### src/rtl/score_pkg.sv
// Shared types and seven-segment decode helpers for the BCD score counter.
package score_pkg;

    typedef logic [3:0] bcd_digit_t;

    // Patterns are active-high, bit0 = a ... bit6 = g.
    localparam logic [6:0] SEG_ZERO  = 7'b0111111;
    localparam logic [6:0] SEG_BLANK = 7'b0000000;

    localparam logic [6:0] SEG_PATTERNS [10] = '{
        SEG_ZERO, 7'b0000110, 7'b1011011, 7'b1001111, 7'b1100110,
        7'b1101101, 7'b1111101, 7'b0000111, 7'b1111111, 7'b1101111
    };

    function automatic logic [6:0] bcd_to_seg(input bcd_digit_t digit, input logic active_low);
        logic [6:0] pattern;
        pattern = SEG_BLANK;
        if (digit <= 4'd9) begin
            pattern = SEG_PATTERNS[digit];
        end
        return active_low ? ~pattern : pattern;
    endfunction

endpackage

### src/rtl/bcd_digit.sv
// One decimal digit of the score: counts 0..9 when carry_in is high, passes carry on 9.
module bcd_digit
    import score_pkg::*;
(
    input  logic       clk,
    input  logic       reset,
    input  logic       clear,
    input  logic       carry_in,
    output bcd_digit_t value,
    output logic       carry_out
);

    bcd_digit_t value_q;
    bcd_digit_t value_d;

    always_comb begin
        value_d = value_q;
        if (clear) begin
            value_d = 4'd0;
        end else if (carry_in) begin
            value_d = (value_q == 4'd9) ? 4'd0 : value_q + 4'd1;
        end
    end

    always_ff @(posedge clk) begin
        if (reset) begin
            value_q <= 4'd0;
        end else begin
            value_q <= value_d;
        end
    end

    assign value     = value_q;
    assign carry_out = carry_in && (value_q == 4'd9);

endmodule

### src/rtl/score_counter_bcd.sv
// Multi-digit BCD score counter with seven-segment drive, wrap/saturate and overflow.
// Optional high-score register enabled by defining SCORE_HIGH_SCORE_EN.
module score_counter_bcd
    import score_pkg::*;
#(
    parameter int NUM_DIGITS     = 3,
    parameter bit WRAP           = 1'b1,
    parameter bit SEG_ACTIVE_LOW = 1'b1
) (
    input  logic                      clk,
    input  logic                      reset,
    input  logic                      incr,
    input  logic                      clear,
`ifdef SCORE_HIGH_SCORE_EN
    input  logic                      game_over,
`endif
    output logic [4*NUM_DIGITS-1:0]   bcd,
    output logic [7*NUM_DIGITS-1:0]   seg,
`ifdef SCORE_HIGH_SCORE_EN
    output logic [4*NUM_DIGITS-1:0]   hs_bcd,
    output logic [7*NUM_DIGITS-1:0]   hs_seg,
`endif
    output logic                      overflow,
    output logic                      at_max
);

    logic [NUM_DIGITS:0]   carry;
    logic [NUM_DIGITS-1:0] digit_nine;
    logic                  overflow_q;
    logic                  overflow_d;

    // In saturate mode an increment at all-nines is simply swallowed here.
    assign carry[0] = incr && (WRAP || !at_max);

    for (genvar i = 0; i < NUM_DIGITS; i++) begin : g_digit
        bcd_digit u_digit (
            .clk       (clk),
            .reset     (reset),
            .clear     (clear),
            .carry_in  (carry[i]),
            .value     (bcd[4*i +: 4]),
            .carry_out (carry[i+1])
        );
        assign digit_nine[i]  = (bcd[4*i +: 4] == 4'd9);
        assign seg[7*i +: 7]  = bcd_to_seg(bcd[4*i +: 4], SEG_ACTIVE_LOW);
    end

    assign at_max = &digit_nine;

    // Carry out of the top digit means the score just wrapped to zero.
    assign overflow_d = WRAP && carry[NUM_DIGITS] && !clear;

    always_ff @(posedge clk) begin
        if (reset) begin
            overflow_q <= 1'b0;
        end else begin
            overflow_q <= overflow_d;
        end
    end

    assign overflow = overflow_q;

`ifdef SCORE_HIGH_SCORE_EN
    logic [4*NUM_DIGITS-1:0] hs_q;
    logic [4*NUM_DIGITS-1:0] hs_d;

    // Valid BCD compares correctly as a plain unsigned vector, MSD first.
    always_comb begin
        hs_d = hs_q;
        if (game_over && (bcd > hs_q)) begin
            hs_d = bcd;
        end
    end

    always_ff @(posedge clk) begin
        if (reset) begin
            hs_q <= '0;
        end else begin
            hs_q <= hs_d;
        end
    end

    assign hs_bcd = hs_q;

    for (genvar j = 0; j < NUM_DIGITS; j++) begin : g_hs_seg
        assign hs_seg[7*j +: 7] = bcd_to_seg(hs_q[4*j +: 4], SEG_ACTIVE_LOW);
    end
`endif

endmodule

### config.mk
export PLATFORM = ihp-sg13g2
export DESIGN_NAME = score_counter_bcd
export DESIGN_NICKNAME = d
export VERILOG_FILES = /design/src/rtl/score_pkg.sv /design/src/rtl/bcd_digit.sv /design/src/rtl/score_counter_bcd.sv
export SDC_FILE = /design/constraint.sdc
export NUM_CORES = 1
export LEC_CHECK = 0
export BUFFER_PORTS_ARGS = -buffer_cell sg13g2_buf_4
export CAP_MARGIN = 20
export CORE_MARGIN = 24
export CORE_UTILIZATION = 50
export CTS_BUF_LIST = sg13g2_buf_8
export CTS_CLUSTER_SIZE = 6
export DETAILED_ROUTE_END_ITERATION = 7
export HOLD_SLACK_MARGIN = 0.08
export PLACE_DENSITY = 0.78
export RECOVER_POWER = 50
export SYNTH_ARGS = -nofsm -noshare
export SYNTH_HDL_FRONTEND = slang
export SYNTH_HIERARCHICAL = 1
export SYNTH_SLANG_ARGS = --single-unit
### constraint.sdc
create_clock -name clk -period 1.65 [get_ports clk]
set_input_delay 0.165 -clock clk [delete_from_list [all_inputs] [get_ports clk]]
set_output_delay 0.165 -clock clk [all_outputs]
set_load 0.02 [all_outputs]
-- Yosys cells after proc, flatten, opt, wreduce, memory -nomap -nowiden
Memory sizes are Yosys's and may differ from the RTL's.
Cells that the tools add are included.
- flip-flop bits (word level): 13
- memory bits (read-only): 336
- output and inout port bits: 35
- logic and storage cells: 44
- memories kept: 3
- memory list (memory ; words ; bits a word ; rd ports ; clocked after Yosys merged registers in ; wr ports ; RTL line ; text):
    (name not given) ; 16 ; 7 ; 1 ; 0 ; 0 ; score_pkg.sv:19 ; pattern = SEG_PATTERNS[digit];
    (name not given) ; 16 ; 7 ; 1 ; 0 ; 0 ; score_pkg.sv:19 ;
    (name not given) ; 16 ; 7 ; 1 ; 0 ; 0 ; score_pkg.sv:19 ;
- $add $sub $neg: 3
- $lt $le $gt $ge: 6
- equality and inequality tests: 3
- multiplexer cells: 12
- bitwise operators: 6
- reduce and logical (&&, ||, !) cells: 7
- operators by type and width (cell ; count):
    7-bit two-way mux ; 9
    7-bit NOT ; 3
    5-bit greater-or-equal comparator (second input constant) ; 3
    4-bit NOT with 5-bit output ; 3
    4-bit by 1-bit adder with 4-bit output (second input constant) ; 3
    4-bit == test (second input constant) ; 3
    4-bit less-or-equal comparator (second input constant) ; 3
    4-bit two-way mux ; 3
    1-bit logical AND ; 4
    3-bit AND reduction ; 1
    2-bit OR reduction ; 1
    1-bit logical NOT ; 1

-- Longest topological paths before layout
Gate-level depths: netlist of the first run.
- word-level depth: 6
- depth in mapped cells: 8
- gate-level depth less buffers: 8

-- Hierarchy
The synthesis of the first run kept the hierarchy.
- by module, submodules not included (module ; times used ; cells each ; area each (sq um)):
    bcd_digit ; 3 ; 23 ; 388.2
    score_counter_bcd ; 1 ; 80 ; 823.5

-- Worst setup path after synthesis of the first run
OpenSTA, ideal clock, no wires.
- path kind: reg-to-reg
- from: register g_digit[0].u_digit.value_q[0]
- to: register g_digit[2].u_digit.value_q[3]
- arrival time: 1.331 ns
- data required time: 1.521 ns
- path slack: 0.190 ns
- cell stages (with the launch flop): 9
- buffers on the path: 0
- clock period less this slack: 1.460 ns
- path through: dfrbpq_1 -> nand2_2 -> nor3_1 -> nand2_2 -> nor3_1 -> nand2_2 -> o21ai_1 -> a22oi_1 -> nor3_2
- longest elaborated chain between the ends: 3
- RTL lines (what ; RTL line ; text):
    start: declaration ; bcd_digit.sv:13 ; bcd_digit_t value_q;
    start signal: assignment ; bcd_digit.sv:29 ; value_q <= value_d;
    4-bit == test ; bcd_digit.sv:34 ; assign carry_out = carry_in && (value_q == 4'd9);
    1-bit logical AND ; bcd_digit.sv:34 ;
    net carry[1] ; score_counter_bcd.sv:27 ; logic [NUM_DIGITS:0] carry;
    1-bit logical AND ; bcd_digit.sv:34 ;
    net carry[2] ; score_counter_bcd.sv:27 ;
    end signal: assignment ; bcd_digit.sv:29 ;
    end: declaration ; bcd_digit.sv:13 ;
The timed path passes the listed nets, and every way through them passes these cells.
A chain may end at the register's enable or synchronous reset.

-- Final worst setup path of the first run
Ends and elaborated chain as after synthesis.

==> results.md, run 1 <==
Pwr:
- The analysis attributes to cell leakage a power of around 88 nW.
- The sum of internal, switching and leakage power is 0.000680 W.
- For this design the ratio of total power to cell area is around 260 nW/um2.
- The worst ir drop on vdd is 5.61 mV.

Place:
- The global placement routability congestion is ~0.54.
- Buffers placed on the I/O ports in this run total 38.
- The half-perimeter wire length after detailed placement is approximately 4000 um.
- The placed cell count is between 200 and 250.
- The placed instances occupy a cell area of approximately 2600 um2.

Timing:
- The number of setup violations in the final report is 0.
- The transition time at the pin with the least slew margin is roughly 0.26 ns.
- The worst path in the final design needs a cycle of ~1.4 ns, including I/O delays and setup.
- The portion of the clock cycle consumed by the worst path in the final layout is about 90%.
- The final-report max-slew violation count is 0.
- Derived from the worst setup path, the maximum achievable clock frequency is 0.691 GHz.
- The worst max-slew margin expressed relative to the limit is 89.6%.
- The hold violation count in the final report is 0.
- Setup repair after global routing left no endpoint under its margin.
- Clock skew on the completed layout was measured at 0.000668 ns.
- The number of max-fanout violations in the final report was 0.
- The setup TNS is 0 ns.

Yosys:
- Summed over all instances, the cell type with the most area after synthesis is sg13g2_dfrbpq_1.
- The synthesized netlist devotes under 10% of its cell area to XOR and XNOR gates.
- The most used flip-flop cell after synthesis is sg13g2_dfrbpq_1.
- After Yosys synthesis, and, or, nand and nor cells account for about 36% of the synthesized area.
- The cell count after synthesis came out at 149.
- The mean area per synthesized cell is 13.3 um2.
- The cell area after synthesis is 1990 um2.
- Sequential elements use 32.0% of the synthesized area.
- The main combinational cell family by area after synthesis is simple AND/OR/NAND/NOR gates.
- The post-synthesis sequential element count is 13.
- The top cell type by area accounts for between 30 and 40% of the synthesized area.
- The area fraction in compound gates after synthesis is 17.8%.
- Measured against the total synthesized area, the mux share comes to 0%.
- The post-synthesis cell type count is 25.
- The number of warnings issued by yosys is 6.
- Ranked by total cell area, the synthesized netlist is headed by sg13g2_dfrbpq_1 32%, sg13g2_o21ai_1 8.7%, sg13g2_nand2b_1 8.2%.

Worst setup path:
- The kind of start point of the critical path is a flip-flop.
- The start-to-end type of the worst setup path is reg -> reg.
- STA puts the critical path data required time at 1.65 ns.
- Data on the critical path arrives at its endpoint at roughly 1.5 ns.
- In this run the worst path has a maximum fanout of 5.
- The worst setup path is captured at a flip-flop.

CTS:
- After clock tree synthesis, the clock-pin slew on the worst setup and hold paths is roughly 0.030 ns.
- At the later pin of the worst-skew pair, clock insertion delay measures approximately 0.13 ns.
- The number of clock buffers added by TritonCTS is 3.
- The tree is rooted in a sg13g2_buf_8.
- The CTS tree is done.
- The buffer depth of the longest clock path is 2.
- The deepest level of the CTS H-tree is 1.
- For this design, the sink count on the clock tree is 13.
- The buffer count from post-CTS setup fixing is 0.

Min path:
- The kind of path behind the tightest hold check is in -> reg.

Run:
- The number of maximum-capacitance constraint violations is 0.

Route:
- The final routed wire length divided by cell count is between 20 and 25 um.
- The first routing iteration left approximately 140 violations.
- The average via count per standard cell is approximately 5.6.
- The count of nets left with antenna violations once routing finished came out at 0.
- The post-route DRC violation count is 0.
- The final layout contains routed wiring with a total length of roughly 4800 um.
- The pre-antenna-repair detailed-routing pass consisted of 4 iterations.
- The detailed router placed approximately 1200 vias in this run.

Global route:
- The first global-routing pass estimated 7730 um of wire.
- After global routing the overflow that remains totals 0.
- The overall global routing resource usage is approximately 5.5%.
- The largest net degree at the start of global routing is 9.
- The via count of the first global-routing pass came to roughly 1200.
- The number of antenna violations at the first check in global routing is 0.

Outcome:
- The run finished with clean final reports.

Floorplanning:
- The total core area is between 3000 and 4000 um2.
- The die span in y is ~110 um.
- The count of inserted tapcells is 0.
- The I/O pin count is 39.
- The floorplan step defined a die boundary enclosing about 12000 um2.
- For this configuration, the core starts out at a cell density of 52.3%.
- The die is 111 um wide.
- The cell row count is 16.

Cells and area:
- The number of standard cells in the final layout excluding fillers is around 220.
- The finished cells cover 2600 um2.
- The post-route netlist has 15.3% of its cells at a drive strength greater than 1.
- Relative to the synthesized area, the layout overhead comes to 30.7%.
- The total number of nets in the final design is 220.
- Counting the fill cells in the layout gives about 210.
- The repair_antennas step left the layout with diodes totalling 0.
-- synth_stat cells, types with 2 or more instances --
cell type and instances:
sg13g2_nor3_2 3, sg13g2_a22oi_1 9, sg13g2_nor2b_1 7, sg13g2_xnor2_1 5, sg13g2_or2_1 4, sg13g2_o21ai_1 19
sg13g2_tiehi 4, sg13g2_nand2_1 5, sg13g2_a21oi_1 5, sg13g2_dfrbpq_1 13, sg13g2_nand3_1 7, sg13g2_nand2b_1 18
sg13g2_buf_16 2, sg13g2_xor2_1 3, sg13g2_nand2_2 3, sg13g2_inv_1 10, sg13g2_a21o_1 3, sg13g2_nor2_1 6
sg13g2_nor3_1 16, sg13g2_and2_1 2
-- path summary, 6_finish.rpt --
check | start | endpoint | slack (ns) | cells past startpoint
worst max-delay path | g_digit[0].u_digit/value[0] | g_digit[2].u_digit/value[3] | 0.20 | 8
worst min-delay path | reset | overflow | 0.19 | 2
worst max register to register | g_digit[0].u_digit/value[0] | g_digit[2].u_digit/value[3] | 0.20 | 8
worst min register to register | g_digit[1].u_digit/value[0] | g_digit[1].u_digit/value[0] | 0.37 | 2
-- worst max-delay path, cell delays in order, from the launching register on --
cell,delay [ns]
sg13g2_dfrbpq_1,0.24
sg13g2_nand2_2,0.11
sg13g2_nor3_2,0.17
sg13g2_nand2_2,0.12
sg13g2_nor3_1,0.25
sg13g2_nand2_2,0.14
sg13g2_o21ai_1,0.12
sg13g2_a22oi_1,0.10
sg13g2_nor3_2,0.08
-- final cells by class --
cell class	count	area [um2]	area share, %
flip-flops and latches	13	637	24.5
inverters	10	54.4	2.09
clock inverters	1	5.44	0.209
repair buffers	55	559	21.5
multi-input cells	120	1180	45.3
clock buffers	3	70.8	2.72
tie cells	13	94.3	3.63
-- where the power goes --
| part | internal (W) | switching [W] |
|---|---|---|
| clock network | 0.000136 | 0.0000764 |
| logic | 0.0000142 | 0.0000233 |
| registers | 0.000428 | 0.00000160 |
-- routing by layer --
metal   wire [um]  GRT usage (%)  share of wire [%]  vias up
Metal1          -              -                  -      646
Metal3       1980           8.36                 41       27
Metal2       2700           14.2                 57      541
Metal5          0              0                  0        -
Metal4         91              0                1.9        0
-- metrics by stage --
| stage | worst slack, ns | util (%) | hold slack (ns) |
|---|---|---|---|
| floorplan | 0.190 | - | 0.220 |
| global placement | 0.231 | 69.4 | 0.320 |
| detailed placement | 0.139 | 69.4 | 0.323 |
| CTS | 0.124 | 71.4 | 0.185 |
| global route | 0.105 | 68.3 | 0.187 |
| finish | 0.203 | 68.3 | 0.190 |
-- registers in the layout (all words and copies together), names as in the netlist --
name / cells
g_digit.u_digit/value: 12
overflow: 1
-- cell usage in the layout, fill, tap and decap left out --
| cell type | count |
|---|---|
| sg13g2_buf_8 | 3 |
| sg13g2_nand4_1 | 1 |
| sg13g2_nand2b_1 | 18 |
| sg13g2_buf_1 | 33 |
| sg13g2_or2_2 | 1 |
| sg13g2_xnor2_1 | 5 |
| sg13g2_a21o_1 | 3 |
| sg13g2_nor2_1 | 6 |
| sg13g2_o21ai_1 | 19 |
| sg13g2_buf_4 | 22 |
| sg13g2_nor2_2 | 1 |
| sg13g2_dfrbpq_1 | 13 |
| sg13g2_nor3_1 | 16 |
| sg13g2_tiehi | 13 |
| sg13g2_nand3b_1 | 1 |
| sg13g2_nand3_1 | 7 |
| sg13g2_inv_1 | 11 |
| sg13g2_nor2b_1 | 7 |
| sg13g2_nor3_2 | 3 |
| sg13g2_and2_1 | 2 |
| sg13g2_nand2_2 | 3 |
| sg13g2_xor2_1 | 3 |
| sg13g2_nor4_1 | 1 |
| sg13g2_or2_1 | 4 |
| sg13g2_nand2_1 | 5 |
| sg13g2_a21oi_1 | 5 |
| sg13g2_a22oi_1 | 9 |
-- cells by family (layout without fill, tap and decap cells) --
| group | after synthesis | after routing |
|---|---|---|
| other | 4 | 13 |
| flip-flops | 13 | 13 |
| XOR/XNOR | 8 | 8 |
| AO/OA/AOI/OAI | 36 | 36 |
| buffers and inverters | 12 | 69 |
| AND/OR/NAND/NOR | 76 | 76 |
-- timing repair --
item / CTS / global route
hold buffers: 0 / 0
endpoints found under the setup margin: 0 / 2
resized for setup: 0 / 1
(Power assumes the default switching activity.)
==> run 2, diff against run 1 <==
--- a/config.mk
+++ b/config.mk
@@ -5,16 +5,17 @@
 export SDC_FILE = /design/constraint.sdc
 export NUM_CORES = 1
 export LEC_CHECK = 0
-export BUFFER_PORTS_ARGS = -buffer_cell sg13g2_buf_4
 export CAP_MARGIN = 20
 export CORE_MARGIN = 24
 export CORE_UTILIZATION = 50
 export CTS_BUF_LIST = sg13g2_buf_8
 export CTS_CLUSTER_SIZE = 6
 export DETAILED_ROUTE_END_ITERATION = 7
+export DONT_BUFFER_PORTS = 1
 export HOLD_SLACK_MARGIN = 0.08
-export PLACE_DENSITY = 0.78
+export PLACE_DENSITY = 0.66
 export RECOVER_POWER = 50
+export SLEW_MARGIN = 0
 export SYNTH_ARGS = -nofsm -noshare
 export SYNTH_HDL_FRONTEND = slang
 export SYNTH_HIERARCHICAL = 1
==> run 2 against run 1 <==
Combinational power is 43% lower. Final area is 17% lower. Hold slack worse by 0.098 ns. Sequential share of layout area is 4.9 points higher. Flip-flop and latch count stayed put. Critical path type unchanged. Clock skew hardly changed. Clock power hardly changed. Critical endpoint unchanged. Register-to-register slack hardly changed. Critical path depth stayed put. Count of clock-buffer cells in the layout stayed put.
==> results.md, run 2 (synthesized netlist as in run 1, its figures left out) <==
Pwr:
- For this design the static power due to leakage is approximately 110 nW.
- In this run, the clock network consumes approximately 32% of the power.
- The areal power density over the cells is just over 300 nW/um2.
- The switching share of total power is between 10 and 15%.
- The worst ir drop on vdd is just under 4 mV.
- The internal power component is about 0.00057 W.
- Per report_power, the sequential group accounts for 64.7% of the total.
- The logic gate share of total power is roughly 3.2%.
- The switching power total is 0.0000944 W.
- After layout, the design draws a total of about 0.00066 W.

Timing:
- Headroom to the max-slew limit came out at approximately nine tenths.
- Setup total negative slack on the finished layout was measured at 0 ns.
- The transition time at the pin with the least slew margin is 0.281 ns.
- Setup repair after global routing left no endpoint under its margin.
- The number of max-fanout violations in the final report is 0.
- The final critical path time including I/O delays and setup is ~1.4 ns.
- The number of setup violations in the final report is 0.
- Clock skew on the completed layout was measured at roughly 0.0006 ns.
- The hold violation count in the final report is 0.
- The final-report max-slew violation count is 0.
- The final hold slack is between 0.09 and 0.1 ns.
- The highest clock rate is about 0.70 GHz.
- The final worst setup slack is 0.218 ns.
- Of the available clock period, the critical path in the final layout requires a little under 90%.

Worst setup path:
- The endpoint class of the critical path is a flip-flop.
- The worst-case reg-to-reg path depth is 8.
- Counting buffers and inverters, the worst setup path is 8 cells deep.
- STA classifies the critical path startpoint as a flip-flop.
- Grouping stages by cell kind, the critical path spends the most delay in simple AND/OR/NAND/NOR gates.
- The signal on the critical path passes through nand2b_1 > nor3_2 > nand2_2 > nor3_1 > nand2_2 > o21ai_1 > a22oi_1 > nor3_2.
- The largest incremental delay on the critical path is between 0.2 and 0.25 ns.
- Data arrives at the worst endpoint at about 1.4 ns.
- Along the worst path, the maximum fanout reaches 8.
- The start-to-end type of the worst setup path is reg -> reg.
- The critical path contains buffers and inverters numbering 0 combined.
- The setup check on the worst reg-to-reg path leaves a slack of around 0.22 ns.
- For the worst setup path, the data required time is approximately 1.7 ns.
- The cell at the slowest stage of the critical path is sg13g2_dfrbpq_1.

Route:
- Once detail routing completed, the nets flagged for antenna violations numbered 0.
- After the first detailed-routing iteration, the DRC count stood at 67.
- For this run, design rule violations remaining after detail routing come to 0.
- The final wirelength is ~4300 um.
- The first detailed-routing pass took 4 iterations.
- After detailed routing, the average wire length per cell comes to roughly 24 um.
- The detailed router placed about 1100 vias in this run.
- The average via count per standard cell is approximately 6.0.

Cells and area:
- The register with the most flip-flops in the layout has 12 of them.
- The top cell types in the final layout, fill and taps aside, are 19 x sg13g2_o21ai_1, 18 x sg13g2_nand2b_1, 17 x sg13g2_buf_1.
- The number of diodes is 0.
- The filler cells instantiated in the layout total approximately 230.
- The area growth from synthesis to layout is 8.76%.
- The share of cells above drive strength 1 is under 10%.
- The total number of nets in the final design is ~180.
- The most frequent standard cell in the layout excluding fill and tap cells is sg13g2_o21ai_1.

Floorplanning:
- From left edge to right edge, the die measures 111 um.
- From bottom edge to top edge, the die measures 111 um.
- The initial core utilization is a little over half.
- The I/O pin count is 39.
- The count of inserted tapcells is 0.
- The floorplan step defined a die boundary enclosing between 10000 and 15000 um2.
- The cell row count is 16.
- The total core area is roughly 3800 um2.

Run:
- Max-cap violations in this run came to 0.

Min path:
- The instance count along the most critical hold path is 1.
- The min-delay analysis places its worst path in the category in -> reg.

Place:
- Prior to clock tree synthesis, the placed netlist has a worst setup slack of about 0.11 ns.
- Input and output buffers added on the ports amount to 0.
- The global placement routability congestion is just over 0.5.
- The half-perimeter wire length after detailed placement is between 3000 and 4000 um.

CTS:
- The CTS clock-pin slew for the worst setup and hold paths is ~0.030 ns.
- The buffer depth of the longest clock path is 2.
- The cell sitting at the root of the clock tree is a sg13g2_buf_8.
- The CTS tree is done.
- The deepest level of the CTS H-tree is 1.
- The number of clock buffers added by TritonCTS is 3.
- For the worst-skew pair, the clock arrives at the later sink with an insertion delay of 0.13 ns.
- Once the clock tree was built, the setup fixing pass inserted 0 buffers.
- The clock sink count is 13.

Global route:
- The number of antenna violations at the first check in global routing is 0.
- Entering global routing, the biggest net connects 14 pins.
- Global routing used 4.83% of the available tracks across all layers.
- The first global-routing pass estimated about 6700 um of wire.
- The remaining global-route overflow is 0.
- The via count of the first global-routing pass is between 1000 and 1500.

Outcome:
- The run finished with clean final reports.
## run 2: cell types whose count changed in the layout (fill, tap and decap cells not counted)
cell,previous run,this run
sg13g2_buf_1,33,17
sg13g2_buf_4,22,0
## run 2: what timing repair did
| item | CTS | global route |
|---|---|---|
| resized for setup | 0 | 1 |
| hold buffers | 0 | 0 |
| setup endpoints to repair | 0 | 3 |
## run 2: path summary, 6_finish.rpt
check                              startpoint                          end
setup / recovery  g_digit[0].u_digit/value[2]  g_digit[2].u_digit/value[3]
hold / removal                          reset  g_digit[2].u_digit/value[3]
hold reg to reg   g_digit[0].u_digit/value[0]  g_digit[0].u_digit/value[0]
setup reg to reg  g_digit[0].u_digit/value[2]  g_digit[2].u_digit/value[3]
## run 2: layer usage
metal   global-route usage (%)  vias up  routed length (um)
Metal1                       -      569                   -
Metal4                       0        0                  42
Metal5                       0        -                   0
Metal3                    7.04       12                1780
Metal2                    13.0      480                2430
## run 2: area by class of cell
type                    count  area (um2)  area share (%)
tie cells                  13        94.3            4.36
multi-input cells         120        1180            54.4
inverters                  10        54.4            2.52
repair buffers             17         123            5.70
clock buffers               3        70.8            3.27
clock inverters             1        5.44           0.252
flip-flops and latches     13         637            29.4
## run 2: power groups by stage
stage	Clock, W	Combinational [W]	Sequential, W
2_1_floorplan	0	0.0000146	0.000436
3_3_place_gp	0	0.0000206	0.000433
3_5_place_dp	0	0.0000208	0.000433
4_1_cts	0.000218	0.0000209	0.000429
5_1_grt	0.000234	0.0000239	0.000429
6_report	0.000213	0.0000214	0.000430
## run 2: stage by stage
step                util, %  instances  cell area (um2)
global placement       54.9        173             2090
CTS                    56.9        177             2160
floorplan                 -        158             2050
detailed placement     54.9        173             2090
finish                 56.9        177             2160
global route           56.9        177             2160
==> run 3, diff against run 2 <==
--- a/config.mk
+++ b/config.mk
@@ -13,6 +13,7 @@
 export DETAILED_ROUTE_END_ITERATION = 7
 export DONT_BUFFER_PORTS = 1
 export HOLD_SLACK_MARGIN = 0.08
+export MAX_ROUTING_LAYER = Metal4
 export PLACE_DENSITY = 0.66
 export RECOVER_POWER = 50
 export SLEW_MARGIN = 0
==> run 3 against run 2 <==
Final area unchanged. Sequential power about the same. Sequential share of layout area unchanged. Setup slack better by 0.011 ns. Fmax up 0.79%. Via count up 1.1%. Combinational power about the same. Count of clock-buffer cells in the layout unchanged. Utilization unchanged. Critical path depth unchanged. Largest cell class unchanged.
==> results.md, run 3 (synthesized netlist as in run 1, its figures left out) <==
Floorplanning:
- The initial core utilization is 52.3%.
- The floorplan die area is between 10000 and 15000 um2.
- The I/O pin count is 39.
- The cell row count is 16.
- The count of inserted tapcells is 0.
- The horizontal die dimension is ~110 um.
- The die span in y is about 110 um.
- The total core area is 3800 um2.

Cells and area:
- In the final layout, flip-flops and latches occupy 637 um2.
- The area occupied by multi-input gates is between 1000 and 1500 um2.
- Of the cells placed in the final design, the portion with a size suffix greater than 1 is under 10%.
- Fill cells in the final layout number between 200 and 250.
- The total number of nets in the final design is 182.
- Leaving out fill and tap cells, the most frequent cells in the layout are 19 x sg13g2_o21ai_1, 18 x sg13g2_nand2b_1, 17 x sg13g2_buf_1.
- The most frequent standard cell in the layout excluding fill and tap cells is sg13g2_o21ai_1.
- The area growth from synthesis to layout is 8.76%.
- The number of flip-flops in the largest register is 12.
- The number of standard cells in the final layout excluding fillers is 177.
- The repair_antennas step left the layout with diodes totalling 0.

Outcome:
- The flow ran to the end, and the final reports show no timing, DRC or antenna violations.

Global route:
- The wire length of the first global-routing pass is 6720 um.
- The number of antenna violations at the first check in global routing is 0.
- The largest net degree at the start of global routing is 14.
- The via count of the first global-routing pass is between 1000 and 1500.
- Global routing finished with a remaining overflow of 0.
- Global routing consumed, over all layers together, 6.69% of the routing resources.

Worst setup path:
- In this design, the stage delay of the slowest critical-path cell is roughly 0.23 ns.
- The data arrival at the endpoint of the critical path is about 1.4 ns.
- The required time at the worst-slack endpoint is ~1.7 ns.
- STA classifies the critical path startpoint as a flip-flop.
- STA classifies the critical path endpoint as a flip-flop.
- Along the worst path, the maximum fanout reaches 8.
- The slowest stage of the critical path is the sg13g2_dfrbpq_1 cell.
- The start-to-end type of the worst setup path is reg -> reg.
- Traced cell by cell, the critical path runs through nand2b_1 > nor3_2 > nand2_2 > nor3_1 > nand2_2 > o21ai_1 > a22oi_1 > nor3_2.

Timing:
- Setup total negative slack on the finished layout was measured at 0 ns.
- Setup repair after global routing left no endpoint under its margin.
- The number of setup violations in the final report is 0.
- Hold timing on the final database bottoms out at a slack of ~0.091 ns.
- The clock period could shrink to between 1 and 1.5 ns.
- The highest clock rate is 0.704 GHz.
- The worst clock skew is 0.000548 ns.
- The final-report max-slew violation count is 0.
- The worst pin sits at a relative slew slack of 88.8%.
- At the pin with the least slew margin, the transition time is 0.280 ns.
- The number of max-fanout violations in the final report is 0.
- The portion of the clock cycle consumed by the worst path in the final layout is between 80 and 90%.
- The hold violation count in the final report was 0.

CTS:
- In this run the deepest clock path goes through 2 buffers.
- TritonCTS built the clock tree.
- Counting the buffers created by CTS gives 3.
- In this run the number of H-tree levels came out at 1.
- The clock sink count is 13.
- The buffer count from post-CTS setup fixing is 0.
- The quantity of hold-fixing buffers added after cts is 0.
- The clock root buffer is sg13g2_buf_8.
- The clock reaches the later pin of the worst-skew pair after ~0.13 ns.
- Clock-pin slew was measured on the worst setup and hold paths at roughly 0.030 ns.

Route:
- The routed layout has ~1100 vias.
- The post-route DRC violation count is 0.
- The number of routed nets with antenna violations is 0.
- After detailed routing, the average wire length per cell comes to ~24 um.
- The count of routing violations after the opening detailed-route iteration is 46.
- The final wirelength is between 4000 and 5000 um.
- The average via count per standard cell is approximately 6.1.
- The first TritonRoute pass finished after 4 iterations.

Place:
- The half-perimeter wire length after detailed placement is around 3400 um.
- Counting tap cells, the placed design contains a total of approximately 170 instances.
- Input and output buffers added on the ports amount to 0.
- The global placement routability congestion is approximately 0.64.

Pwr:
- The leakage power total is approximately 110 nW.
- The worst-case IR drop observed on VDD is ~3.9 mV.
- Power spread over the standard cell area amounts to 307 nW/um2.
- The sum of internal, switching and leakage power is between 0.0006 and 0.0007 W.

Min path:
- The worst hold path belongs to the class in -> reg.

Run:
- Across the run, the number of max-cap violations was 0.
run 3: cell counts in the layout (fill, tap and decap cells not counted):
No cell type changed its count.
run 3: repair_timing:
item                                    4_1_cts  5_1_grt
hold endpoints to repair                      0        0
endpoints found under the setup margin        0        3
gates resized for setup                       0        1
run 3: final timing paths:
| path | endpoint | slack (ns) | cells after the start | start |
|---|---|---|---|---|
| hold reg to reg | g_digit[0].u_digit/value[0] | 0.36 | 2 | g_digit[0].u_digit/value[0] |
| setup reg to reg | g_digit[2].u_digit/value[3] | 0.23 | 8 | g_digit[0].u_digit/value[2] |
| hold / removal | g_digit[2].u_digit/value[3] | 0.09 | 1 | reset |
| setup / recovery | g_digit[2].u_digit/value[3] | 0.23 | 8 | g_digit[0].u_digit/value[2] |
run 3: metal layers:
layer	GRT usage, %	vias up	share of wire, %	routed length, um
Metal3	7.04	13	42	1770
Metal5	-	-	0	0
Metal1	-	569	-	-
Metal4	0	0	0.90	38
Metal2	12.9	491	57	2420
run 3: stage by stage:
stage                     cell area [um2]  utilization, %  worst slack, ns
after floorplan                      2050               -            0.190
after global placement               2090            54.9            0.245
after detailed placement             2090            54.9            0.114
after CTS                            2160            56.9            0.105
after global routing                 2160            56.9           0.0696
final                                2160            56.9            0.229
run 3: power breakdown:
part           internal (W)  total (W)  switching (W)
Sequential         0.000428   0.000430     0.00000112
Combinational    0.00000530  0.0000214      0.0000161
Clock              0.000136   0.000213      0.0000770
run 3: final cells by class:
class | instances | area share (%)
timing repair buffer | 17 | 5.70
sequential | 13 | 29.4
tie | 13 | 4.36
clock buffer | 3 | 3.27
clock inverter | 1 | 0.252
multi-input combinational | 120 | 54.4
inverter | 10 | 2.52
run 3: critical path: cells and delay by family (launching register included):
family | cells | cell delay, ns
AO/OA/AOI/OAI | 2 | 0.21
flip-flops | 1 | 0.23
AND/OR/NAND/NOR | 6 | 0.85
